$ cat config.mk
export PLATFORM = asap7
export DESIGN_NAME = dpwm_sequencer
export DESIGN_NICKNAME = d
export VERILOG_FILES = /design/src/rtl/dpwm_sequencer.sv
export SDC_FILE = /design/constraint.sdc
export NUM_CORES = 1
export LEC_CHECK = 0
export BUFFER_PORTS_ARGS = -buffer_cell BUFx4_ASAP7_75t_R
export CAP_MARGIN = 20
export CORE_MARGIN = 1
export CORE_UTILIZATION = 40
export CORNER = BC
export DETAILED_ROUTE_END_ITERATION = 8
export PLACE_DENSITY = 0.67
export SYNTH_ARGS = -nofsm -noshare
export SYNTH_HDL_FRONTEND = slang
export SYNTH_SLANG_ARGS = --single-unit
$ cat constraint.sdc
# times in ps, capacitances in fF
create_clock -name CLK -period 770 [get_ports CLK]
set_input_delay 0 -clock CLK [delete_from_list [all_inputs] [get_ports CLK]]
set_output_delay 0 -clock CLK [all_outputs]
set_load 1 [all_outputs]
$ cat src/rtl/dpwm_sequencer.sv
// dpwm_sequencer: controls an external progressive DPWM counter (0..TOP in STEP
// increments). Generates the counter clock-enable at a selectable rate, holds the
// counter in reset while stopped, and keeps a duty setpoint that is only adopted
// at period boundaries. pwm_out is a registered compare of cuenta against the
// active duty.
//
// Handshake note: there is no valid/ready traffic here. cnt_ce is a 1-CLK strobe
// and the counter must advance on exactly the CLK edge where cnt_ce=1;
// duty_up/duty_down are single-CLK pulses, each sampled once per edge.
module dpwm_sequencer #(
  parameter int W    = 10,
  parameter int STEP = 50,
  parameter int TOP  = 1000,
  parameter int DIV0 = 1,
  parameter int DIV1 = 10,
  parameter int DIV2 = 100,
  parameter int DIV3 = 1000
) (
  input  logic         CLK,
  input  logic         reset,
  input  logic         enable,
  input  logic [1:0]   freq_sel,
  input  logic         duty_up,
  input  logic         duty_down,
  input  logic [W-1:0] cuenta,
  output logic         cnt_ce,
  output logic         cnt_rst,
  output logic [W-1:0] duty_pending,
  output logic [W-1:0] duty_active,
  output logic         period_start,
  output logic         pwm_out,
  output logic         running,
  output logic [1:0]   state_dbg
);

  // Reset duty: half of TOP, rounded down to a STEP multiple.
  localparam logic [W-1:0] DUTY_RST = W'((TOP / 2 / STEP) * STEP);
  localparam logic [W-1:0] TOP_W    = W'(TOP);
  localparam logic [W:0]   TOP_W1   = (W+1)'(TOP);
  localparam logic [W-1:0] STEP_W   = W'(STEP);
  localparam logic [W:0]   STEP_W1  = (W+1)'(STEP);

  typedef enum logic [1:0] {
    IDLE  = 2'd0,
    START = 2'd1,
    RUN   = 2'd2
  } state_t;

  state_t       state, state_n;
  logic [15:0]  div_cnt, div_cnt_n;
  logic [15:0]  div_active, div_active_n;
  logic [15:0]  div_sel;
  logic [W-1:0] duty_active_n;
  logic [W-1:0] duty_pending_n;
  logic [W:0]   sum_up;
  logic         pstart_n;
  logic         ce_n;
  logic         pwm_n;

  assign running   = (state == RUN);
  assign state_dbg = state;

  // Divider length selected by freq_sel; only sampled at START or a boundary.
  always_comb begin
    div_sel = 16'(DIV0);
    case (freq_sel)
      2'd0:    div_sel = 16'(DIV0);
      2'd1:    div_sel = 16'(DIV1);
      2'd2:    div_sel = 16'(DIV2);
      default: div_sel = 16'(DIV3);
    endcase
  end

  // FSM next state, divider, period boundary handling and next-cycle strobes.
  always_comb begin
    state_n       = state;
    div_cnt_n     = div_cnt;
    div_active_n  = div_active;
    duty_active_n = duty_active;
    pstart_n      = 1'b0;
    case (state)
      IDLE: begin
        div_cnt_n = '0;
        if (enable) state_n = START;
      end
      START: begin
        div_cnt_n = '0;
        if (!enable) begin
          state_n = IDLE;
        end else begin
          state_n       = RUN;
          duty_active_n = duty_pending;
          div_active_n  = div_sel;
          pstart_n      = 1'b1;
        end
      end
      RUN: begin
        if (!enable) begin
          state_n   = IDLE;
          div_cnt_n = '0;
        end else begin
          if (div_cnt == div_active - 16'd1) div_cnt_n = '0;
          else                               div_cnt_n = div_cnt + 16'd1;
          // Boundary: the counter wraps TOP->0 on this edge.
          if (cnt_ce && (cuenta == TOP_W)) begin
            duty_active_n = duty_pending;
            div_active_n  = div_sel;
            pstart_n      = 1'b1;
          end
        end
      end
      default: state_n = IDLE;
    endcase
    // cnt_ce is registered, so it is decoded from the next-cycle divider state.
    ce_n  = (state_n == RUN) && (div_cnt_n == div_active_n - 16'd1);
    pwm_n = (state == RUN) && enable && (cuenta < duty_active);
  end

  // Saturating setpoint update; computed one bit wider so it never wraps.
  always_comb begin
    sum_up         = {1'b0, duty_pending} + STEP_W1;
    duty_pending_n = duty_pending;
    if (duty_up && !duty_down) begin
      if (sum_up > TOP_W1) duty_pending_n = TOP_W;
      else                 duty_pending_n = sum_up[W-1:0];
    end else if (duty_down && !duty_up) begin
      if (duty_pending < STEP_W) duty_pending_n = '0;
      else                       duty_pending_n = duty_pending - STEP_W;
    end
  end

  // State and output registers; reset overrides everything including the setpoint.
  always_ff @(posedge CLK) begin
    if (reset) begin
      state        <= IDLE;
      div_cnt      <= '0;
      div_active   <= 16'(DIV0);
      duty_active  <= DUTY_RST;
      duty_pending <= DUTY_RST;
      cnt_ce       <= 1'b0;
      cnt_rst      <= 1'b1;
      period_start <= 1'b0;
      pwm_out      <= 1'b0;
    end else begin
      state        <= state_n;
      div_cnt      <= div_cnt_n;
      div_active   <= div_active_n;
      duty_active  <= duty_active_n;
      duty_pending <= duty_pending_n;
      cnt_ce       <= ce_n;
      cnt_rst      <= (state_n != RUN);
      period_start <= pstart_n;
      pwm_out      <= pwm_n;
    end
  end

endmodule

-- Word level (Yosys, flattened, before mapping)
Index checks and enable logic that the tools add are counted.
- $add $sub $neg: 5
- reduce and logical (&&, ||, !) cells: 14
- $lt $le $gt $ge: 3
- mux-type cells: 24
- equal/unequal tests: 12
- operator list (operator ; count):
    16-bit 2-to-1 mux ; 5
    10-bit 2-to-1 mux ; 7
    16-bit one-hot mux with 2 select lines ; 2
    16-bit == test ; 2
    16-bit by 1-bit subtractor with 16-bit output (second input constant) ; 2
    10-bit one-hot mux with 3 select lines ; 1
    10-bit one-hot mux with 2 select lines ; 1
    16-bit by 1-bit adder with 16-bit output (second input constant) ; 1
    10-bit by 6-bit adder with 11-bit output (second input constant) ; 1
    11-bit by 10-bit > comparator with 1-bit output (second input constant) ; 1
    10-bit == test (second input constant) ; 1
    10-bit < comparator ; 1
    10-bit by 6-bit < comparator with 1-bit output (second input constant) ; 1
    10-bit by 6-bit subtractor with 10-bit output (second input constant) ; 1
    2-bit == test (second input constant) ; 3
    1-bit logical AND ; 6
    2-bit 2-to-1 mux ; 3
    2-bit != test (second input constant) ; 3
    2-bit one-hot mux with 3 select lines ; 1
    2-bit by 1-bit == test with 1-bit output (second input constant) ; 2
    2-bit logical NOT ; 2
    4-bit AND reduction ; 1
    2-bit nonzero test ; 2
    1-bit 2-to-1 mux ; 3
    4 further kinds ; 5
- input bits: 17
- word-level logic and storage cells: 67
- register bits after elaboration: 58
- output and inout port bits: 27

-- Logic depth before layout (Yosys ltp)
Gate-level depths: netlist (run 1).
- depth after elaboration: 8
- depth in mapped cells: 13
- mapped depth without buffers: 10

-- Worst setup path before layout (run 1)
Ideal clock, no wire load.
- path type: register to register
- start point: register div_active[1]
- end point: register cnt_ce
- path slack: 450.5 ps
- cell stages (with the launch flop): 14
- arrival time: 304.2 ps
- path through: DFFHQNx1 > BUFx6f > AND4x1 > BUFx6f > AND3x2 > XNOR2x2 > AO21x1 > OA211x2 > BUFx6f > AO221x1 > OAI21x1 > XNOR2x2 > AND4x1 > AND4x2
- word-level cells in the longest chain between the ends: 7
- elaborated cells on any way between the ends: 12
- those cells by class: add/sub (2); eq/ne (2); mux (7); reduce/logical (1)
- ends and longest elaborated chain (element ; line ; RTL):
    from (decl) ; 51 ; logic [15:0] div_active, div_active_n;
    from (signal assigned) ; 137 ; div_active <= 16'(DIV0);
    from (signal assigned) ; 147 ; div_active <= div_active_n;
    16-bit by 1-bit subtractor with 16-bit output ; 102 ; if (div_cnt == div_active - 16'd1) div_cnt_n = '0;
    16-bit == test ; 102 ;
    16-bit 2-to-1 mux ; 102 ;
    16-bit 2-to-1 mux ; 98 ; if (!enable) begin
    16-bit one-hot mux with 2 select lines ; 81 ; case (state)
    16-bit == test * ; 115 ; ce_n = (state_n == RUN) && (div_cnt_n == div_active_n - 16'd1);
    1-bit logical AND * ; 115 ;
    to (signal assigned) ; 150 ; cnt_ce <= ce_n;
    to (decl) ; 26 ; output logic cnt_ce,
Mark *: on every way between the ends. The rest lies on a longest branch, timed or not.
A chain may end at the register's enable or synchronous reset.

-- Worst setup path after layout (run 1)
Ends and elaborated chain as after synthesis.

==> results.py, run 1 <==
metrics = {
    "flow_run": {
        "cap_violations": 0,
    },
    "critical_path": {
        "r2r_cells": 9,
        "cpPeakStageDelay_ps": 61,
        "crit_type": "reg -> reg",
        "r2r-start": "div_active[1]",
        "cpMaxStageDelayCell": "OR3x1",
        "path_cells": "AND4x1, AND3x1, AND5x1, OR3x1, AOI221x1, OA21x2, AOI211x1, OA211x2, AND4x2",
        "startpoint": "div_active[1]",
        "startpoint_type": "flip-flop",
        "worstPathMaxFanout": 22,
        "r2r-end": "cnt_ce",
        "crit_path_end_kind": "flip-flop",
        "reg2reg_slack_ps": 387,
        "cp_data_required_time_ps": 809,
        "crit_end": "cnt_ce",
        "critPathArrivalTime_ps": 423,
    },
    "die": {
        "die_area_sq_um": 227,
        "ios": 44,
        "die_w_microns": 15.1,
        "die_y_microns": 15.1,
        "core_area_sq_um": 169,
        "rows": 48,
        "initial_core_util_pct": 40.4,
    },
    "sta": {
        "max_slew_margin_pct": 58.6,
        "period_share_pct": 49.8,
        "fin_skew_ps": 4.28,
        "fmax_mhz": 2610,
        "finalHoldViolations": 0,
        "final-max-slew-violation-count": 0,
        "worst_pin_slew_ps": 132,
        "setup-violations-final": 0,
        "finalCriticalPeriod_ps": 383,
        "rsz0062_at_grt": "no",
        "tns_ps": 0,
    },
    "yosys": {
        "synth-async-reset-ratio_pct": 0,
        "synth_ff_type": "DFFHQNx1",
        "postSynthAreaPerCell_sq_um": 0.119,
        "yosysWarnings": 1,
        "synth-seq-area-share_pct": 24.0,
        "synth_area_sq_um": 68.2,
        "ys_ff_latch": 56,
        "synth_cell_type_count": 45,
        "synthCells": 572,
    },
    "layout": {
        "final_cells": 687,
        "num_antenna_cells": 0,
        "fillers": 833,
        "drive_above_1_share_pct": 37.7,
        "syn_to_final_growth_pct": 7.55,
        "fin_nets": 607,
    },
    "detailed_routing": {
        "wl_m3_microns": 743,
        "viasPerCell": 7.34,
        "wl_m2_microns": 570,
        "routed_wl_microns": 1460,
        "vias": 5041,
        "wl_per_cell_microns": 2.12,
        "route.m4.wl_microns": 118,
        "detail-route-antenna-nets": 0,
        "drc_errors": 0,
        "drtPass1Iterations": 4,
        "drtIter0Drc": 211,
    },
    "grt": {
        "grt_pass1_wl_microns": 2320,
        "m2_usage_pct": 17.6,
        "grt-ovfl-total": 0,
        "grt_pass1_vias": 4718,
        "use_m4_pct": 1.93,
        "track_usage_pct": 7.89,
        "grt_start_max_net_pins": 34,
        "grt_busiest_layer": "M2",
        "use_m3_pct": 16.7,
    },
    "clocking": {
        "cts_made_buffers": 5,
        "cts_tree": "done",
        "clk_path_buf_depth": 2,
        "clkLatencyLatePin_ps": 48,
        "cts_setup_buffers": 0,
        "path_clk_slew_ps": 25,
        "ctsRootBufferMaster": "BUFx4",
        "cts_sinks": 56,
        "htreeDepth": 2,
    },
    "place": {
        "post-dp-hpwl_microns": 1070,
        "gp_congestion": 0.550,
        "dpl.cell_count": 663,
        "port_buffers": 41,
    },
    "pwr": {
        "power_leakage_nw": 50.7,
        "ir_drop_mv": 1.05,
        "power_density_nw_per_um2": 3810,
    },
    "hold_path": {
        "min_path_type": "in -> reg",
    },
    "status": {
        "status": "completed",
    },
}
registers in the layout (all words and copies together) (netlist names):
| name | count |
|---|---|
| cnt_ce | 1 |
| cnt_rst | 1 |
| div_active | 16 |
| div_cnt | 16 |
| duty_active | 9 |
| duty_pending | 9 |
| period_start | 1 |
| pwm_out | 1 |
| state_dbg | 2 |
logic make-up (layout without fill, tap and decap cells):
logic type | after synthesis | in the layout | synth area share [%]
AOI/OAI and AO/OA | 129 | 129 | 23.1
xor gates and xnor gates | 44 | 44 | 10.4
adders and majority gates | 8 | 8 | 1.54
buffers and inverters | 112 | 130 | 10.3
DFF | 56 | 56 | 24.0
other | 1 | 2 | 0.0642
and+or+nand+nor | 222 | 222 | 30.6
timing repair:
item	CTS	global route
hold buffers	16	0
hold endpoints to repair	36	0
resized for setup	0	0
final cells by class:
| cell class | instances | area, sq um | share of cell area [%] |
|---|---|---|---|
| flip-flops and latches | 56 | 16.3 | 22.3 |
| well taps | 96 | 2.80 | 3.82 |
| repair buffers | 57 | 5.35 | 7.30 |
| multi-input cells | 403 | 44.8 | 61.1 |
| inverters | 65 | 2.84 | 3.88 |
| tie cells | 2 | 0.0875 | 0.119 |
| clock inverters | 1 | 0.102 | 0.139 |
| clock buffers | 7 | 1.02 | 1.39 |
Yosys cell counts, types with 13 or more instances:
| library cell | instances | area [sq um] |
|---|---|---|
| AND2x2 | 26 | 2.27 |
| AND3x1 | 22 | 1.92 |
| AND4x1 | 13 | 1.33 |
| AO21x1 | 30 | 2.62 |
| AO221x1 | 16 | 2.33 |
| BUFx2 | 31 | 2.26 |
| DFFHQNx1 | 56 | 16.3 |
| INVx1 | 65 | 2.84 |
| NAND2x1 | 44 | 3.85 |
| NOR2x1 | 37 | 3.24 |
| OA21x2 | 30 | 3.06 |
| OR2x2 | 23 | 2.01 |
| OR3x1 | 23 | 2.01 |
| OR4x1 | 14 | 1.43 |
| XNOR2x2 | 29 | 4.65 |
cell usage in the layout (no fill, tap or decap), drive strengths merged:
cell type,n
INV,66
OR5,2
AO211,4
AO33,1
XOR2,11
OR2,23
XNOR2,33
OA33,2
OA211,12
AO22,1
OAI21,8
OR4,14
AOI211,8
NAND3,5
NOR2,37
NAND2,44
AND5,5
AND2,26
AO32,3
OR3,23
AND4,18
TIELO,2
AOI21,8
NOR3,2
AO31,1
AOI221,1
MAJ,8
AND3,23
OA222,1
BUF,64
OA21,30
AO221,17
OA31,2
DFFHQN,56
AO21,30
critical path, delay by kind of cell, from the launching register on:
family,cells,cell delay (ps)
and+or+nand+nor,5,200
AOI/OAI and AO/OA,4,112
DFF,1,58
worst min-delay path by stage:
stage,start,endpoint,cells past startpoint
6_report,reset,div_active[5],3
4_1_cts,reset,div_active[5],3
2_1_floorplan,enable,state_dbg[1],1
5_1_grt,reset,div_active[6],3
3_5_place_dp,enable,state_dbg[1],2
3_3_place_gp,enable,state_dbg[1],2
where the power goes:
group / switching, mW / leakage, nW / internal, mW / total, mW
clock network: 0.0395 / 0.962 / 0.0358 / 0.0753
registers: 0.00949 / 8.72 / 0.115 / 0.124
logic: 0.0370 / 41.0 / 0.0425 / 0.0796
total: 0.0860 / 50.7 / 0.193 / 0.279
stage by stage:
step | total power [mW] | hold WS, ps | instance area (sq um) | utilization [%] | setup slack, ps
floorplan | 0.196 | 2.57 | 68.2 | - | 450
global placement | 0.205 | 25.6 | 71.0 | 42.1 | 396
detailed placement | 0.206 | 26.3 | 71.0 | 42.1 | 390
CTS | 0.280 | 0.383 | 73.3 | 43.5 | 391
global route | 0.287 | 0.998 | 73.3 | 43.5 | 376
finish | 0.279 | 1.69 | 73.3 | 43.5 | 387
metal layers:
metal / share of wire (%) / up-vias
M7: 0 / -
M6: 0 / 0
M5: 1.8 / 0
M4: 8.1 / 31
M3: 51 / 266
M2: 39 / 2755
M1: - / 1989
Note: power is estimated with default switching activity, not from simulation.
==> inputs of run 2 (changes only) <==
==> constraint.sdc (replaced) <==
# times in ps, capacitances in fF
create_clock -name CLK -period 400 [get_ports CLK]
set_input_delay 0 -clock CLK [delete_from_list [all_inputs] [get_ports CLK]]
set_output_delay 0 -clock CLK [all_outputs]
set_load 1 [all_outputs]
==> results.py, run 2 (synthesis results as in run 1) <==
metrics = {
    "layout": {
        "syn_to_final_growth_pct": 8.94,
        "fin_nets": 618,
        "reg_top3": "div_active (16), div_cnt (16)",
        "num_antenna_cells": 0,
        "final_area_sq_um": 74.3,
        "fin_util_pct": 44.0,
        "drive_above_1_share_pct": 38.9,
        "layout_commonest_cell": "INVx1",
        "final_cell_mix": "INVx1, DFFHQNx1, BUFx4",
    },
    "place": {
        "post-dp-hpwl_microns": 1100,
        "place_area_sq_um": 71.9,
        "port_buffers": 41,
        "gp_congestion": 0.580,
    },
    "die": {
        "ios": 44,
        "die_w_microns": 15.1,
        "core_area_sq_um": 169,
        "die_area_sq_um": 227,
        "rows": 48,
        "die_y_microns": 15.1,
        "initial_core_util_pct": 40.4,
    },
    "sta": {
        "max_slew_margin_pct": 59.3,
        "rsz0062_at_grt": "no",
        "period_share_pct": 90.7,
        "fin_skew_ps": 5.58,
        "holdWs_ps": 3.45,
        "worst_pin_slew_ps": 130,
        "tns_ps": 0,
        "finalCriticalPeriod_ps": 363,
        "fmax_mhz": 2760,
        "finalHoldViolations": 0,
        "setup-violations-final": 0,
        "final-max-slew-violation-count": 0,
    },
    "critical_path": {
        "cp_top_family": "simple AND/OR/NAND/NOR gates",
        "path_cells": "AND4x1, AND4x1, OA211x2, AND5x1, OA211x2, AO221x1, OA21x2, XNOR2x1, AND4x1, AND4x2",
        "critPathArrivalTime_ps": 402,
        "reg2reg_slack_ps": 37,
        "r2r-end": "cnt_ce",
        "r2r_cells": 10,
        "cpMaxStageDelayCell": "DFFHQNx1",
        "cpPeakStageDelay_ps": 58,
        "cp_data_required_time_ps": 439,
        "worstPathMaxFanout": 22,
        "startpoint": "div_active[1]",
        "crit_top_cell": "AND4x1",
        "critPathBufInv": 0,
        "startpoint_type": "flip-flop",
        "crit_type": "reg -> reg",
        "crit_path_end_kind": "flip-flop",
        "r2r-start": "div_active[1]",
    },
    "detailed_routing": {
        "drtIter0Drc": 164,
        "drtPass1Iterations": 4,
        "viasPerCell": 7.23,
        "vias": 5046,
        "detail-route-antenna-nets": 0,
        "drc_errors": 0,
        "routed_wl_microns": 1470,
        "wl_per_cell_microns": 2.10,
    },
    "grt": {
        "grt_pass1_vias": 4672,
        "track_usage_pct": 8.03,
        "grt_start_max_net_pins": 32,
        "grt_pass1_wl_microns": 2350,
        "grt-ovfl-total": 0,
    },
    "clocking": {
        "ctsRootBufferMaster": "BUFx4",
        "cts_made_buffers": 5,
        "path_clk_slew_ps": 26,
        "clkLatencyLatePin_ps": 49,
        "cts_sinks": 56,
        "clk_path_buf_depth": 2,
        "cts_tree": "done",
        "cts_resized": 0,
        "htreeDepth": 2,
    },
    "status": {
        "status": "completed",
    },
    "pwr": {
        "ir_drop_mv": 2.19,
        "power_leakage_nw": 52.0,
        "p_total_uw": 539,
        "power_density_nw_per_um2": 7260,
    },
    "flow_run": {
        "cap_violations": 0,
    },
    "hold_path": {
        "min_to": "div_active[3]",
        "min-delay-start": "reset",
        "holdPathStages": 3,
        "min_path_type": "in -> reg",
    },
}
run 2: cell count changes in the layout (fill, tap and decap cells not counted), sizes merged:
cell / change
BUF: +11
run 2: where the power goes:
group	internal [mW]	switching [mW]
combinational	0.0831	0.0726
sequential	0.221	0.0170
clock	0.0689	0.0764
run 2: worst max-delay path by stage:
stage | endpoint | slack [ps] | cells after the start
2_1_floorplan | cnt_ce | 80 | 13
3_3_place_gp | cnt_ce | 46 | 10
6_report | cnt_ce | 37 | 10
3_5_place_dp | cnt_ce | 41 | 10
4_1_cts | cnt_ce | 42 | 10
5_1_grt | cnt_ce | 30 | 10
run 2: metrics by stage:
step / worst slack (ps) / cells
4_1_cts: 42.4 / 698
3_5_place_dp: 40.6 / 673
2_1_floorplan: 80.5 / 573
5_1_grt: 29.8 / 698
3_3_place_gp: 46.0 / 673
6_report: 37.2 / 698
run 2: area by class of cell:
type	count	area, sq um
clock buffer	7	1.02
clock inverter	1	0.102
fill	817	94.4
inverter	65	2.84
multi-input combinational	403	44.8
sequential	56	16.3
tap	96	2.80
tie	2	0.0875
timing repair buffer	68	6.30
run 2: layer usage:
| metal | up-vias | track usage (%) | wire [microns] |
|---|---|---|---|
| M7 | - | 0 | 0 |
| M6 | 0 | 0 | 0 |
| M5 | 0 | 1.70 | 23 |
| M4 | 27 | 2.18 | 116 |
| M3 | 256 | 16.6 | 744 |
| M2 | 2752 | 18.2 | 583 |
| M1 | 2011 | - | - |
run 2: what timing repair did:
action                    4_1_cts  5_1_grt
hold buffers                   17        0
setup buffers                   0        0
hold endpoints to repair       35        0
run 2: worst reg2reg max path, stage by stage (launching register included):
cell and delay [ps]:
DFFHQNx1 58, AND4x1 49, AND4x1 31, OA211x2 19, AND5x1 29, OA211x2 45
AO221x1 37, OA21x2 20, XNOR2x1 18, AND4x1 23, AND4x2 25
==> inputs of run 3 (changes only) <==
--- a/config.mk
+++ b/config.mk
@@ -6,12 +6,12 @@
 export NUM_CORES = 1
 export LEC_CHECK = 0
 export BUFFER_PORTS_ARGS = -buffer_cell BUFx4_ASAP7_75t_R
-export CAP_MARGIN = 20
+export CAP_MARGIN = 40
 export CORE_MARGIN = 1
-export CORE_UTILIZATION = 40
+export CORE_UTILIZATION = 34
 export CORNER = BC
 export DETAILED_ROUTE_END_ITERATION = 8
-export PLACE_DENSITY = 0.67
+export PLACE_DENSITY = 0.6
 export SYNTH_ARGS = -nofsm -noshare
 export SYNTH_HDL_FRONTEND = slang
 export SYNTH_SLANG_ARGS = --single-unit
==> results.py, run 3 (synthesis results as in run 1) <==
metrics = {
    "die": {
        "ios": 44,
        "die_area_sq_um": 261,
        "rows": 52,
        "die_y_microns": 16.2,
        "core_area_sq_um": 198,
        "initial_core_util_pct": 34.4,
        "die_w_microns": 16.2,
    },
    "critical_path": {
        "critPathBufInv": 1,
        "cpMaxStageDelayCell": "DFFHQNx1",
        "startpoint_type": "flip-flop",
        "cp_top_family": "simple AND/OR/NAND/NOR gates",
        "cpPeakStageDelay_ps": 53,
        "worstPathMaxFanout": 12,
        "path_cells": "AND4x1, AND3x1, OR4x1, OAI21x1, OR3x1, BUFx3, AO21x1, AO32x1, AOI211x1, OA211x2, AND4x2",
        "cp_data_required_time_ps": 440,
        "crit_type": "reg -> reg",
        "crit_path_end_kind": "flip-flop",
        "critPathArrivalTime_ps": 393,
    },
    "layout": {
        "reg_top3": "div_active (16), div_cnt (16)",
        "drive_above_1_share_pct": 39.2,
        "fin_util_pct": 37.7,
        "layout_commonest_cell": "INVx1",
        "syn_to_final_growth_pct": 9.52,
        "fin_nets": 621,
        "final_cell_mix": "INVx1, DFFHQNx1, BUFx4",
        "num_antenna_cells": 0,
    },
    "clocking": {
        "htreeDepth": 2,
        "cts_sinks": 56,
        "path_clk_slew_ps": 26,
        "cts_tree": "done",
        "cts_made_buffers": 5,
        "cts_setup_buffers": 0,
        "ctsRootBufferMaster": "BUFx4",
        "clkLatencyLatePin_ps": 48,
        "clk_path_buf_depth": 2,
    },
    "pwr": {
        "ir_drop_mv": 2.28,
        "power_leakage_nw": 52.3,
        "power_density_nw_per_um2": 7060,
    },
    "status": {
        "status": "completed",
    },
    "sta": {
        "finalHoldViolations": 0,
        "setup-violations-final": 0,
        "final-max-slew-violation-count": 0,
        "max_slew_margin_pct": 61.5,
        "tns_ps": 0,
        "holdWs_ps": 3.38,
        "fin_skew_ps": 4.54,
        "fmax_mhz": 2830,
        "rsz0062_at_grt": "no",
        "finalCriticalPeriod_ps": 354,
        "worst_pin_slew_ps": 123,
        "period_share_pct": 88.4,
    },
    "grt": {
        "grt_start_max_net_pins": 32,
        "track_usage_pct": 7.19,
        "grt_pass1_vias": 4710,
        "grt-ovfl-total": 0,
        "grt_pass1_wl_microns": 2430,
    },
    "detailed_routing": {
        "route.m4.wl_microns": 127,
        "drc_errors": 0,
        "viasPerCell": 7.29,
        "wl_m3_microns": 764,
        "detail-route-antenna-nets": 0,
        "wl_per_cell_microns": 2.18,
        "wl_m2_microns": 630,
        "vias": 5170,
        "routed_wl_microns": 1540,
        "drtIter0Drc": 173,
        "drtPass1Iterations": 5,
    },
    "place": {
        "post-dp-hpwl_microns": 1150,
        "port_buffers": 41,
        "gp_congestion": 0.562,
    },
    "flow_run": {
        "cap_violations": 0,
    },
    "hold_path": {
        "min_path_type": "in -> reg",
    },
}
==> run 3: repair_timing <==
| item | 4_1_cts | 5_1_grt |
|---|---|---|
| endpoints found under the hold margin | 35 | 0 |
| hold buffers | 17 | 0 |
| resized for setup | 0 | 0 |
==> run 3: power by group <==
part / switching (mW) / internal (mW) / total [mW]
Combinational: 0.0742 / 0.0839 / 0.158
Sequential: 0.0162 / 0.221 / 0.237
Clock: 0.0796 / 0.0520 / 0.132
Total: 0.170 / 0.357 / 0.527
==> run 3: final cells by class <==
cell class,instances,area (sq um)
clock buffers,6,0.744
well taps,104,3.03
inverters,65,2.84
multi-input cells,403,44.8
clock inverters,2,0.219
tie cells,2,0.0875
fillers,921,123
repair buffers,71,6.62
flip-flops and latches,56,16.3
==> run 3: worst reg2reg max path, stage by stage (launching register included) <==
cell      delay [ps]
DFFHQNx1          53
AND4x1            48
AND3x1            35
OR4x1             19
OAI21x1            8
OR3x1             42
BUFx3             35
AO21x1            27
AO32x1            23
AOI211x1          10
OA211x2           21
AND4x2            25
==> run 3: per-layer routing <==
metal / vias to the layer above / part of all wire (%) / global-route usage [%]
M4: 27 / 8.2 / 1.73
M2: 2832 / 41 / 17.0
M3: 296 / 50 / 14.7
M7: - / 0 / 0
M5: 0 / 1.4 / 1.26
M6: 0 / 0 / 0
M1: 2015 / - / -
==> run 3: per-stage QoR <==
stage / cells / power, mW / area, sq um / worst slack (ps)
after floorplan: 573 / 0.377 / 68.2 / 80.5
after global placement: 684 / 0.398 / 72.4 / 51.8
after detailed placement: 684 / 0.399 / 72.4 / 49.4
after CTS: 709 / 0.529 / 74.6 / 50.1
after global routing: 709 / 0.543 / 74.6 / 38.4
final: 709 / 0.527 / 74.6 / 46.3
==> run 3: worst paths after layout <==
kind	from	endpoint	slack, ps	depth (start not counted)
worst max-delay path	div_active[2]	cnt_ce	46	11
worst min register to register	div_active[15]	div_active[15]	50	2
worst max register to register	div_active[2]	cnt_ce	46	11
worst min-delay path	freq_sel[0]	div_active[2]	3	5
